### src/rtl/mem_stage_pkg.sv
// mem_stage_pkg: shared state encoding and default widths for the buffered memory stage
package mem_stage_pkg;
    localparam int ADDR_W_D = 32;
    localparam int DATA_W_D = 32;
    localparam int SB_DEPTH_D = 4;
    typedef enum logic [1:0] {IDLE, DRAIN, LOAD} state_e;
endpackage

### src/rtl/store_buffer.sv
// store_buffer: FIFO of pending stores with a youngest-match lookup for forwarding
module store_buffer #(
    parameter int AW = 30,
    parameter int DW = 32,
    parameter int DEPTH = 4
) (
    input  logic                     clk,
    input  logic                     rst,
    input  logic                     push,
    input  logic                     pop,
    input  logic [AW-1:0]            push_addr,
    input  logic [DW-1:0]            push_data,
    input  logic [AW-1:0]            find_addr,
    output logic [$clog2(DEPTH):0]   count,
    output logic                     full,
    output logic [AW-1:0]            head_addr,
    output logic [DW-1:0]            head_data,
    output logic                     hit,
    output logic [DW-1:0]            hit_data
);
    localparam int PW = $clog2(DEPTH);
    logic [AW-1:0] addr_q [DEPTH];
    logic [DW-1:0] data_q [DEPTH];
    logic [PW-1:0] head, tail;
    // pointers and occupancy; push and pop together leave count unchanged
    always_ff @(posedge clk) begin
        if (!rst) begin
            head  <= '0;
            tail  <= '0;
            count <= '0;
        end else begin
            if (push) tail <= tail + PW'(1);
            if (pop) head <= head + PW'(1);
            count <= count + (PW+1)'(push) - (PW+1)'(pop);
        end
    end
    // entry storage needs no reset; validity comes from head/count
    always_ff @(posedge clk) begin
        if (push) begin
            addr_q[tail] <= push_addr;
            data_q[tail] <= push_data;
        end
    end
    assign full      = count == (PW+1)'(DEPTH);
    assign head_addr = addr_q[head];
    assign head_data = data_q[head];
    // walk oldest to youngest so the youngest match wins
    always_comb begin
        hit      = 1'b0;
        hit_data = '0;
        for (int i = 0; i < DEPTH; i++)
            if ((PW+1)'(i) < count && addr_q[head + PW'(i)] == find_addr) begin
                hit      = 1'b1;
                hit_data = data_q[head + PW'(i)];
            end
    end
endmodule

### src/rtl/mem_buffered_stage.sv
// mem_buffered_stage: MEM stage with store buffer, forwarding and a single-port backend
module mem_buffered_stage
    import mem_stage_pkg::*;
#(
    parameter int ADDR_W = ADDR_W_D,
    parameter int DATA_W = DATA_W_D,
    parameter int SB_DEPTH = SB_DEPTH_D,
    parameter int FWD_EN = 1
) (
    input  logic              clk,
    input  logic              rst,
    input  logic              wb_en_in,
    input  logic              mem_r_en,
    input  logic              mem_w_en,
    input  logic [ADDR_W-1:0] alu_res,
    input  logic [DATA_W-1:0] val_rm,
    output logic              wb_en_out,
    output logic [DATA_W-1:0] data_mem,
    output logic              ready,
    output logic              be_req,
    output logic              be_we,
    output logic [ADDR_W-3:0] be_addr,
    output logic [DATA_W-1:0] be_wdata,
    input  logic              be_ack,
    input  logic [DATA_W-1:0] be_rdata
);
    state_e state, state_nx;
    logic [ADDR_W-3:0] word, head_addr;
    logic [DATA_W-1:0] head_data, hit_data;
    logic [$clog2(SB_DEPTH):0] count;
    logic full, hit, fwd, miss, push, pop, load_done;
    assign word      = alu_res[ADDR_W-1:2];
    assign fwd       = mem_r_en && (FWD_EN != 0) && hit;
    assign miss      = mem_r_en && !fwd;
    assign push      = rst && mem_w_en && !full;
    assign pop       = state == DRAIN && be_ack;
    assign load_done = state == LOAD && be_ack;
    store_buffer #(.AW(ADDR_W-2), .DW(DATA_W), .DEPTH(SB_DEPTH)) u_sb (
        .clk       (clk),
        .rst       (rst),
        .push      (push),
        .pop       (pop),
        .push_addr (word),
        .push_data (val_rm),
        .find_addr (word),
        .count     (count),
        .full      (full),
        .head_addr (head_addr),
        .head_data (head_data),
        .hit       (hit),
        .hit_data  (hit_data)
    );
    // state register; reset abandons any backend transfer
    always_ff @(posedge clk) begin
        if (!rst) state <= IDLE;
        else state <= state_nx;
    end
    // next state and outputs; a pending load miss outranks draining, reset forces idle outputs
    always_comb begin
        state_nx  = (state == IDLE)  ? (miss ? LOAD : (count != '0 ? DRAIN : IDLE)) :
                    (state == DRAIN) ? (be_ack ? (miss ? LOAD : IDLE) : DRAIN) :
                                       (be_ack ? IDLE : LOAD);
        ready     = !rst || ((!mem_w_en || !full) && (!mem_r_en || fwd || load_done));
        data_mem  = !rst ? '0 : fwd ? hit_data : (mem_r_en && load_done) ? be_rdata : '0;
        be_req    = rst && state != IDLE;
        be_we     = rst && state == DRAIN;
        be_addr   = !rst ? '0 : (state == DRAIN) ? head_addr : (state == LOAD) ? word : '0;
        be_wdata  = (rst && state == DRAIN) ? head_data : '0;
        wb_en_out = wb_en_in && ready;
    end
endmodule

### config.mk
export PLATFORM = asap7
export DESIGN_NAME = mem_buffered_stage
export DESIGN_NICKNAME = d
export VERILOG_FILES = /design/src/rtl/mem_stage_pkg.sv /design/src/rtl/store_buffer.sv /design/src/rtl/mem_buffered_stage.sv
export SDC_FILE = /design/constraint.sdc
export NUM_CORES = 1
export LEC_CHECK = 0
export BUFFER_PORTS_ARGS = -buffer_cell BUFx4_ASAP7_75t_R
export CORE_UTILIZATION = 56
export CORNER = TC
export DETAILED_ROUTE_END_ITERATION = 8
export GPL_ROUTABILITY_DRIVEN = 0
export GPL_TIMING_DRIVEN = 0
export PLACE_DENSITY = 0.8
export RECOVER_POWER = 25
export SETUP_SLACK_MARGIN = 15.0
export SLEW_MARGIN = 20
export SYNTH_ARGS = -nofsm -noshare
export SYNTH_HDL_FRONTEND = slang
export SYNTH_HIERARCHICAL = 1
export SYNTH_MINIMUM_KEEP_SIZE = 0
export SYNTH_SLANG_ARGS = --single-unit
### constraint.sdc
# times in ps, capacitances in fF
create_clock -name clk -period 1020 [get_ports clk]
set_input_delay 306 -clock clk [delete_from_list [all_inputs] [get_ports clk]]
set_output_delay 306 -clock clk [all_outputs]
set_load 2 [all_outputs]
## Yosys cells after proc, flatten, opt, wreduce, memory -nomap -nowiden

Memories as Yosys holds them, arrays and structs flattened. A register that Yosys moved wholly into a read port is not among the register bits.
Cells that the tools add are included.

- $add $sub $neg: 6
- Magnitude comparators: 4
- Eq/ne operators: 7
- Muxes and demuxes: 28
- Reduce and logical (&&, ||, !) cells: 27

Operator list:

| cell | number |
|---|---|
| 32-bit two-way mux | 8 |
| 30-bit == test | 4 |
| 30-bit two-way mux | 3 |
| 2-bit two-way mux | 10 |
| 1-bit logical AND | 15 |
| 1-bit two-way mux | 7 |
| 1-bit by 3-bit less-than comparator with 1-bit output, first input constant | 2 |
| 2-bit by 3-bit less-than comparator with 1-bit output, first input constant | 2 |
| 1-bit logical NOT | 5 |
| 2-bit by 1-bit adder with 2-bit output, second input constant | 2 |
| 2-bit adder, second input constant | 2 |
| 1-bit logical OR | 4 |
| 3-bit by 1-bit adder with 3-bit output | 1 |
| 3-bit == test, second input constant | 1 |
| 3-bit nonzero test | 1 |
| 3-bit by 1-bit subtractor with 3-bit output | 1 |
| 2-bit by 1-bit == test with 1-bit output, second input constant | 1 |
| 2-bit == test, second input constant | 1 |
| 2-bit logical NOT | 1 |
| 2-bit nonzero test | 1 |

- Flip-flop bits (word level): 9
- RAM bits: 248
- Input bits: 102
- Output and inout bits: 98
- Word-level logic and storage cells: 78
- Memories: 2

Memory list:

| name | depth | bits a word | read ports | clocked after memory_dff | wr ports | line | text |
|---|---|---|---|---|---|---|---|
| u_sb.data_q | 4 | 32 | 4 | 1 | 1 | store_buffer.sv:23 | `logic [DW-1:0] data_q [DEPTH];` |
| u_sb.addr_q | 4 | 30 | 4 | 1 | 1 | store_buffer.sv:22 | `logic [AW-1:0] addr_q [DEPTH];` |

## Depth between registers and ports, before layout

Gate-level depths: netlist of the first run.
An unclocked memory read counts as a cell.

- Depth after elaboration: 14
- Depth in mapped cells: 19
- Depth with buffers taken out: 13

## By module

Netlist of the first run, hierarchy kept.

Modules (own cells, without submodules):

| module | instances | cells an instance | area an instance (um2) |
|---|---|---|---|
| store_buffer | 1 | 2895 | 320.731 |
| mem_buffered_stage | 1 | 175 | 18.619 |

## Worst setup path before layout of the first run

Ideal clock, no wire load.

- Path kind: input -> output
- From: input alu_res[11]
- To: output data_mem[0]
- Arrival: 744.9 ps
- Required time: 714.0 ps
- Setup slack: -30.9 ps
- Cell stages on the path: 15
- Buffers on the path: 3
- Cells stage by stage: BUFx2 -> AND2x2 -> AO32x1 -> OR4x1 -> OR4x1 -> OR4x1 -> NOR2x1 -> BUFx2 -> INVx1 -> NAND3x1 -> INVx3 -> AND5x2 -> BUFx6f -> AO32x1 -> AND2x4

- Cells in the longest elaborated chain, start to end: 9

Ends and longest elaborated chain:

| what | line | text |
|---|---|---|
| start: declaration | mem_buffered_stage.sv:15 | `input logic [ADDR_W-1:0] alu_res,` |
| 30-bit == test | store_buffer.sv:52 | `if ((PW+1)'(i) < count && addr_q[head + PW'(i)] == find_addr) begin` |
| 1-bit logical AND | store_buffer.sv:52 |  |
| 1-bit two-way mux (3 in series) | store_buffer.sv:52 |  |
| 1-bit two-way mux * | store_buffer.sv:52 |  |
| net hit | mem_buffered_stage.sv:31 | `logic full, hit, fwd, miss, push, pop, load_done;` |
| 1-bit logical AND * | mem_buffered_stage.sv:33 | `assign fwd = mem_r_en && (FWD_EN != 0) && hit;` |
| 32-bit two-way mux * (2 in series) | mem_buffered_stage.sv:64 | `data_mem = !rst ? '0 : fwd ? hit_data : (mem_r_en && load_done) ? be_rdata : '0;` |
| end: declaration | mem_buffered_stage.sv:18 | `output logic [DATA_W-1:0] data_mem,` |

Mark *: on every way through the listed nets, which the timed path passes. The rest lies on a longest branch.

## Worst setup path after layout of the first run

- From: input alu_res[4]
- To: output data_mem[3]

Same word-level chain as after synthesis.

==> flow_metrics.tcl, run 1 <==
set metrics [dict create \
    status "finished, violations left" \
    violations "negative setup slack" \
    drt_iter0_drc 938 \
    clkTransAtPathRegs_ps 17 \
    holdWs_ps 73.37 \
    power_frac_seq 0.345 \
    crit_path_end_kind "output port" \
    cts.sinks 259 \
    grt_use_m4 0.09887 \
    gr-usage-m3 0.3861 \
    clock_power_share 0.135 \
    ys_warn_count 33 \
    setup_slack_ps -57.17 \
    grt_first_pass_wirelength_um 17350 \
    area_growth_pct 11.82 \
    finClkSkew_ps 8.016 \
    power_mw 1.975 \
    drv_cap 0 \
    max_stage_delay_ps 52 \
    synth_cells 3070 \
    async_flop_share 0 \
    port_buffers 197 \
    htree_levels 1 \
    slew-limit-headroom 0.7118 \
    netlist_area_um2 339.3 \
    cts_made_buffers 17 \
    cts_tree "built" \
    arrival_ps 771 \
    die_x_um 26.62 \
    io_pins 200 \
    route.detailed.drc 0 \
    crit_path_cell_trace "BUFx4 > INVx1 > AND3x1 > OR5x1 > OR4x1 > OR3x1 > OA33x2 > BUFx6f > NAND3x2 > INVx3 > AND5x2 > BUFx6f > AO32x1 > AND2x2 > BUFx6f" \
    cp.required_ps 714 \
    cp_max_fo 8 \
    clk_latency_ps 91 \
    hpwl_um 9300 \
    die_area_um2 708.4 \
    p_int_mw 1.224 \
    period_share 1.056 \
    grt_busiest_layer "M2" \
    timing_max_transition_violations_final 0 \
    grt.m2_usage 0.4138 \
    critPathTopFamily "simple AND/OR/NAND/NOR gates" \
    num_rows 90 \
    grt.total_usage 0.2015 \
    critical_path_class "in -> out" \
    yosys_register_bits 259 \
    root_buffer "BUFx8" \
    cts.path.max_buffers 3 \
    start_kind "input pin" \
    finalSetupViolations 32 \
    syn_nets 3173 \
    hold_path_class "reg -> reg" \
    overflow 0 \
    period_minus_slack_ps 1077 \
    ys_seq_area_frac 0.2226 \
    layout.nets 3418 \
    vias 33050 \
    power_switching_mw 0.7502 \
    ys.flop_type "DFFHQNx1" \
    via_per_inst 9.426 \
    wl_um 12450 \
    drive_gt1_frac 0.3954 \
    dr.pass1.iters 7 \
    fin_setup_tns_ps -1735 \
    utilization 0.6356 \
    grt_max_degree 23 \
    ir_drop_mv 2.274 \
    grt_pass1_vias 28650 \
    antennaDiodeCount 0 \
    rsz0062_at_grt "true" \
    synth.distinct_cells 42 \
    syn_area_per_cell_um2 0.1105 \
    cp_slowest_cell "OR5x1" \
    initial_utilization 0.5684 \
    p_leak_nw 366.5 \
    final_common_cell "AO21x1" \
    ctsHoldBuffers 0 \
    crit_top_cell "BUFx6f" \
    path_buf_inv 6 \
    drtAntennaViolNets 0 \
    pwr-share-comb 0.520 \
    die_y_um 26.62 \
    worst_pin_slew_ps 92.22 \
    power_density_nw_per_um2 5204 \
    core_um2 597.1 \
    wl_per_cell_um 3.552 \
    final_cell_mix "455 x AO21x1, 315 x NOR2x1, 293 x NAND2x1, 268 x AND2x2, 259 x DFFHQNx1" \
    max_clock_freq_ghz 0.9284 \
    p_sw_frac 0.3799 \
    hold_viol 0 \
]
synth_stat cells, types with 4 or more instances:
cell type	count	area [µm²]
AND2x2	274	23.97
AND2x4	11	1.604
AND3x1	26	2.274
AND4x1	32	3.266
AO21x1	455	39.80
AO221x1	22	3.208
AO222x2	5	0.8748
AO22x1	48	6.299
AO32x1	53	6.182
AOI211x1	39	6.823
AOI21x1	91	10.61
BUFx2	241	17.57
BUFx3	28	2.449
BUFx4f	5	0.5832
BUFx6f	9	1.312
DFFHQNx1	259	75.52
INVx1	225	9.842
NAND2x1	293	25.63
NOR2x1	318	27.82
NOR3x1	6	0.9623
OA211x2	186	21.70
OA21x2	175	17.86
OA22x2	4	0.5832
OAI21x1	22	2.566
OAI22x1	21	3.062
OR2x2	14	1.225
OR3x1	56	4.899
OR4x1	26	2.654
OR5x1	43	5.016
XNOR2x2	62	9.944
XOR2x2	4	0.6415
flip-flops by register name, summed over array words and instances, names as in the netlist, named ones only:
signal	flops
state	2
u_sb/addr_q	120
u_sb/count	3
u_sb/data_q	128
u_sb/head	2
u_sb/tail	2
path summary, 6_finish.rpt:
| check | from | to | slack [ps] | depth (start not counted) |
|---|---|---|---|---|
| worst max-delay path | alu_res[4] | data_mem[3] | -57 | 15 |
| worst min-delay path | u_sb/tail[0]$_SDFFE_PN0P_ | u_sb/tail[0]$_SDFFE_PN0P_ | 73 | 2 |
| worst max register to register | register | state[0]$_SDFF_PN0_ | 418 | 13 |
| worst min register to register | u_sb/tail[0]$_SDFFE_PN0P_ | u_sb/tail[0]$_SDFFE_PN0P_ | 73 | 2 |
metal layers:
metal | wire, µm | share of wire | vias up
M1 | - | - | 11140
M2 | 3430 | 0.28 | 16520
M3 | 5495 | 0.44 | 4330
M4 | 2462 | 0.20 | 919
M5 | 928 | 0.075 | 127
M6 | 108 | 0.0087 | 14
M7 | 28 | 0.0022 | -
worst min-delay path: stages (launching register included):
cell	delay, ps
DFFHQNx1	60
NAND2x1	11
AND3x1	16
logic make-up after synthesis:
logic type | Yosys count | synth area share
flip-flops | 259 | 0.2226
buffers and inverters | 513 | 0.09469
XOR/XNOR | 66 | 0.03119
adder cells (fa/ha/maj) | 1 | 0.0006015
AO/OA/AOI/OAI | 1129 | 0.3565
AND/OR/NAND/NOR | 1102 | 0.2945
final cells by class:
type                    count  area, µm²
plain buffers             272      21.42
inverters                 229      10.64
well taps                 180      5.249
multi-input cells        2298      232.4
clock inverters             2     0.4957
flip-flops and latches    259      75.52
fillers                  3115      217.6
repair buffers            238      26.51
clock buffers              28      7.203
per-stage QoR:
| step | instances | setup WS [ps] | instance area (µm²) |
|---|---|---|---|
| global route | 3506 | -56.82 | 379.5 |
| CTS | 3490 | -56.06 | 377.6 |
| finish | 3506 | -57.17 | 379.5 |
| floorplan | 3070 | 5.067 | 340.2 |
| global placement | 3447 | -142.5 | 365.5 |
| detailed placement | 3447 | -145.0 | 365.5 |
what timing repair did:
action,CTS,global route
setup buffers,19,18
gates resized for setup,123,36
gates cloned,3,1
pin swaps,44,39
setup endpoints to repair,34,34
power groups by stage:
stage | logic [mW] | clock network (mW) | registers [mW]
finish | 1.03 | 0.266 | 0.682
global route | 1.05 | 0.273 | 0.687
CTS | 0.997 | 0.263 | 0.677
detailed placement | 0.990 | 0 | 0.686
global placement | 0.977 | 0 | 0.683
floorplan | 0.859 | 0 | 0.658
(Power assumes the default switching activity.)
==> run 2, diff against run 1 <==
Settings changed: BUFFER_PORTS_ARGS -buffer_cell BUFx4_ASAP7_75t_R to -buffer_cell BUFx2_ASAP7_75t_R, CORE_UTILIZATION 56 to 45, PLACE_DENSITY 0.8 to 0.67.
==> flow_metrics.tcl, run 2 (synthesis results as in run 1) <==
set metrics [dict create \
    status "finished, violations left" \
    violations "negative setup slack" \
    grt_max_degree 22 \
    initial_utilization 0.4536 \
    path_buf_inv 6 \
    grt_first_pass_wirelength_um 17660 \
    power_density_nw_per_um2 5176 \
    crit_path_cell_trace "BUFx3 > BUFx6f > NOR2x1 > AO222x2 > AO21x1 > OR5x1 > OR4x1 > OA33x2 > BUFx6f > NAND3x2 > INVx3 > AND5x2 > BUFx6f > AO32x1 > AND2x2 > BUFx6f" \
    die_area_um2 868.0 \
    die_y_um 29.46 \
    layout.nets 3438 \
    wl_per_cell_um 3.599 \
    crit_top_cell "BUFx6f" \
    drive_gt1_frac 0.3993 \
    setup_slack_ps -55.52 \
    p_int_mw 1.211 \
    worst_pin_slew_ps 96.36 \
    ir_drop_mv 1.891 \
    timing_max_transition_violations_final 0 \
    power_switching_mw 0.7481 \
    clk_latency_ps 92 \
    num_rows 101 \
    ctsHoldBuffers 0 \
    hpwl_um 9638 \
    largest_register_ffs 128 \
    area_growth_pct 11.55 \
    cp_max_fo 6 \
    finClkSkew_ps 9.503 \
    dr.pass1.iters 7 \
    hold_path_class "reg -> reg" \
    clock_power_share 0.133 \
    final_cell_mix "455 x AO21x1, 373 x BUFx2, 314 x NOR2x1, 293 x NAND2x1, 272 x AND2x2" \
    arrival_ps 770 \
    vias 32080 \
    critical_path_class "in -> out" \
    period_share 1.054 \
    critPathTopFamily "simple AND/OR/NAND/NOR gates" \
    slew-limit-headroom 0.6989 \
    wl_um 12950 \
    p_sw_frac 0.3818 \
    port_buffers 197 \
    drtAntennaViolNets 0 \
    holdWs_ps 71.73 \
    max_stage_delay_ps 50 \
    cp.required_ps 714 \
    utilization 0.5060 \
    hold_viol 0 \
    max_clock_freq_ghz 0.9298 \
    period_minus_slack_ps 1076 \
    root_buffer "BUFx8" \
    cts.sinks 259 \
    finalSetupViolations 32 \
    cp_slowest_cell "OA33x2" \
    clkTransAtPathRegs_ps 17 \
    seqCellArea_um2 75.52 \
    reg.largest.list "u_sb/data_q (128), u_sb/addr_q (120), u_sb/count (3)" \
    drt_iter0_drc 836 \
    final_common_cell "AO21x1" \
    drv_cap 0 \
    antennaDiodeCount 0 \
    p_leak_nw 356.7 \
    htree_levels 1 \
    pwr-share-comb 0.519 \
    power_frac_seq 0.348 \
    cts_made_buffers 18 \
    crit_path_end_kind "output port" \
    grt.total_usage 0.1712 \
    via_per_inst 8.913 \
    io_pins 200 \
    cts.path.max_buffers 3 \
    num-fill-cells 4238 \
    cts_tree "built" \
    route.detailed.drc 0 \
    core_um2 748.1 \
    start_kind "input pin" \
    rsz0062_at_grt "true" \
    grt_pass1_vias 26580 \
    multi_input_area_um2 232.3 \
    overflow 0 \
    die_x_um 29.46 \
    top_register "u_sb/data_q" \
]
[run 2: final cells by class]
| cell class | count | share of cell area |
|---|---|---|
| multi-input combinational | 2298 | 0.6136 |
| timing repair buffer | 248 | 0.05839 |
| clock buffer | 26 | 0.01783 |
| inverter | 229 | 0.02804 |
| buffer | 281 | 0.06116 |
| tap | 253 | 0.01949 |
| clock inverter | 5 | 0.001964 |
| sequential | 259 | 0.1995 |
[run 2: worst paths after layout]
kind | from | end | slack, ps | cells past startpoint
max reg2reg | register | state[0]$_SDFF_PN0_ | 423 | 13
min reg2reg | u_sb/tail[0]$_SDFFE_PN0P_ | u_sb/tail[0]$_SDFFE_PN0P_ | 72 | 2
max | alu_res[16] | data_mem[19] | -56 | 16
min | u_sb/tail[0]$_SDFFE_PN0P_ | u_sb/tail[0]$_SDFFE_PN0P_ | 72 | 2
[run 2: stage by stage]
step	std cells	instance area, µm²	setup WS [ps]	setup TNS [ps]	power (mW)
6_report	3599	378.6	-55.52	-1553	1.960
5_1_grt	3599	378.6	-59.83	-1697	2.001
4_1_cts	3584	376.1	-55.17	-1569	1.931
3_5_place_dp	3520	361.9	-137.4	-4295	1.671
3_3_place_gp	3520	361.9	-137.3	-4267	1.668
2_1_floorplan	3070	340.2	5.067	0	1.517
[run 2: worst reg2reg max path: cells and delay by family, from the launching register on]
family                 cells  stage delay, ps
AOI/OAI and AO/OA          3              93
DFF                        1              50
buffers and inverters      7             311
and+or+nand+nor            3             132
[run 2: timing repair]
| item | in CTS | in global routing |
|---|---|---|
| setup buffers | 32 | 18 |
| endpoints found under the hold margin | 0 | 0 |
| setup endpoints to repair | 34 | 34 |
| gates cloned | 1 | 0 |
| pin swaps | 24 | 26 |
| resized for setup | 142 | 44 |
[run 2: layer usage]
layer  routed length (µm)  part of all wire  GRT usage  vias up
M1                      -                 -          -    11180
M2                   4280              0.33     0.3778    16900
M3                   5846              0.45     0.3333     3412
M4                   2070              0.16    0.07105      547
M5                    713             0.055    0.05629       34
M6                     39            0.0030   0.001851        2
M7                      3           0.00023          0        -
[run 2: power by group through the flow]
stage                     clock, mW  sequential (mW)  combinational [mW]
after floorplan                   0            0.658               0.859
after global placement            0            0.689               0.978
after detailed placement          0            0.687               0.984
after CTS                     0.260            0.679               0.992
after global routing          0.270            0.688                1.04
final                         0.260            0.682                1.02
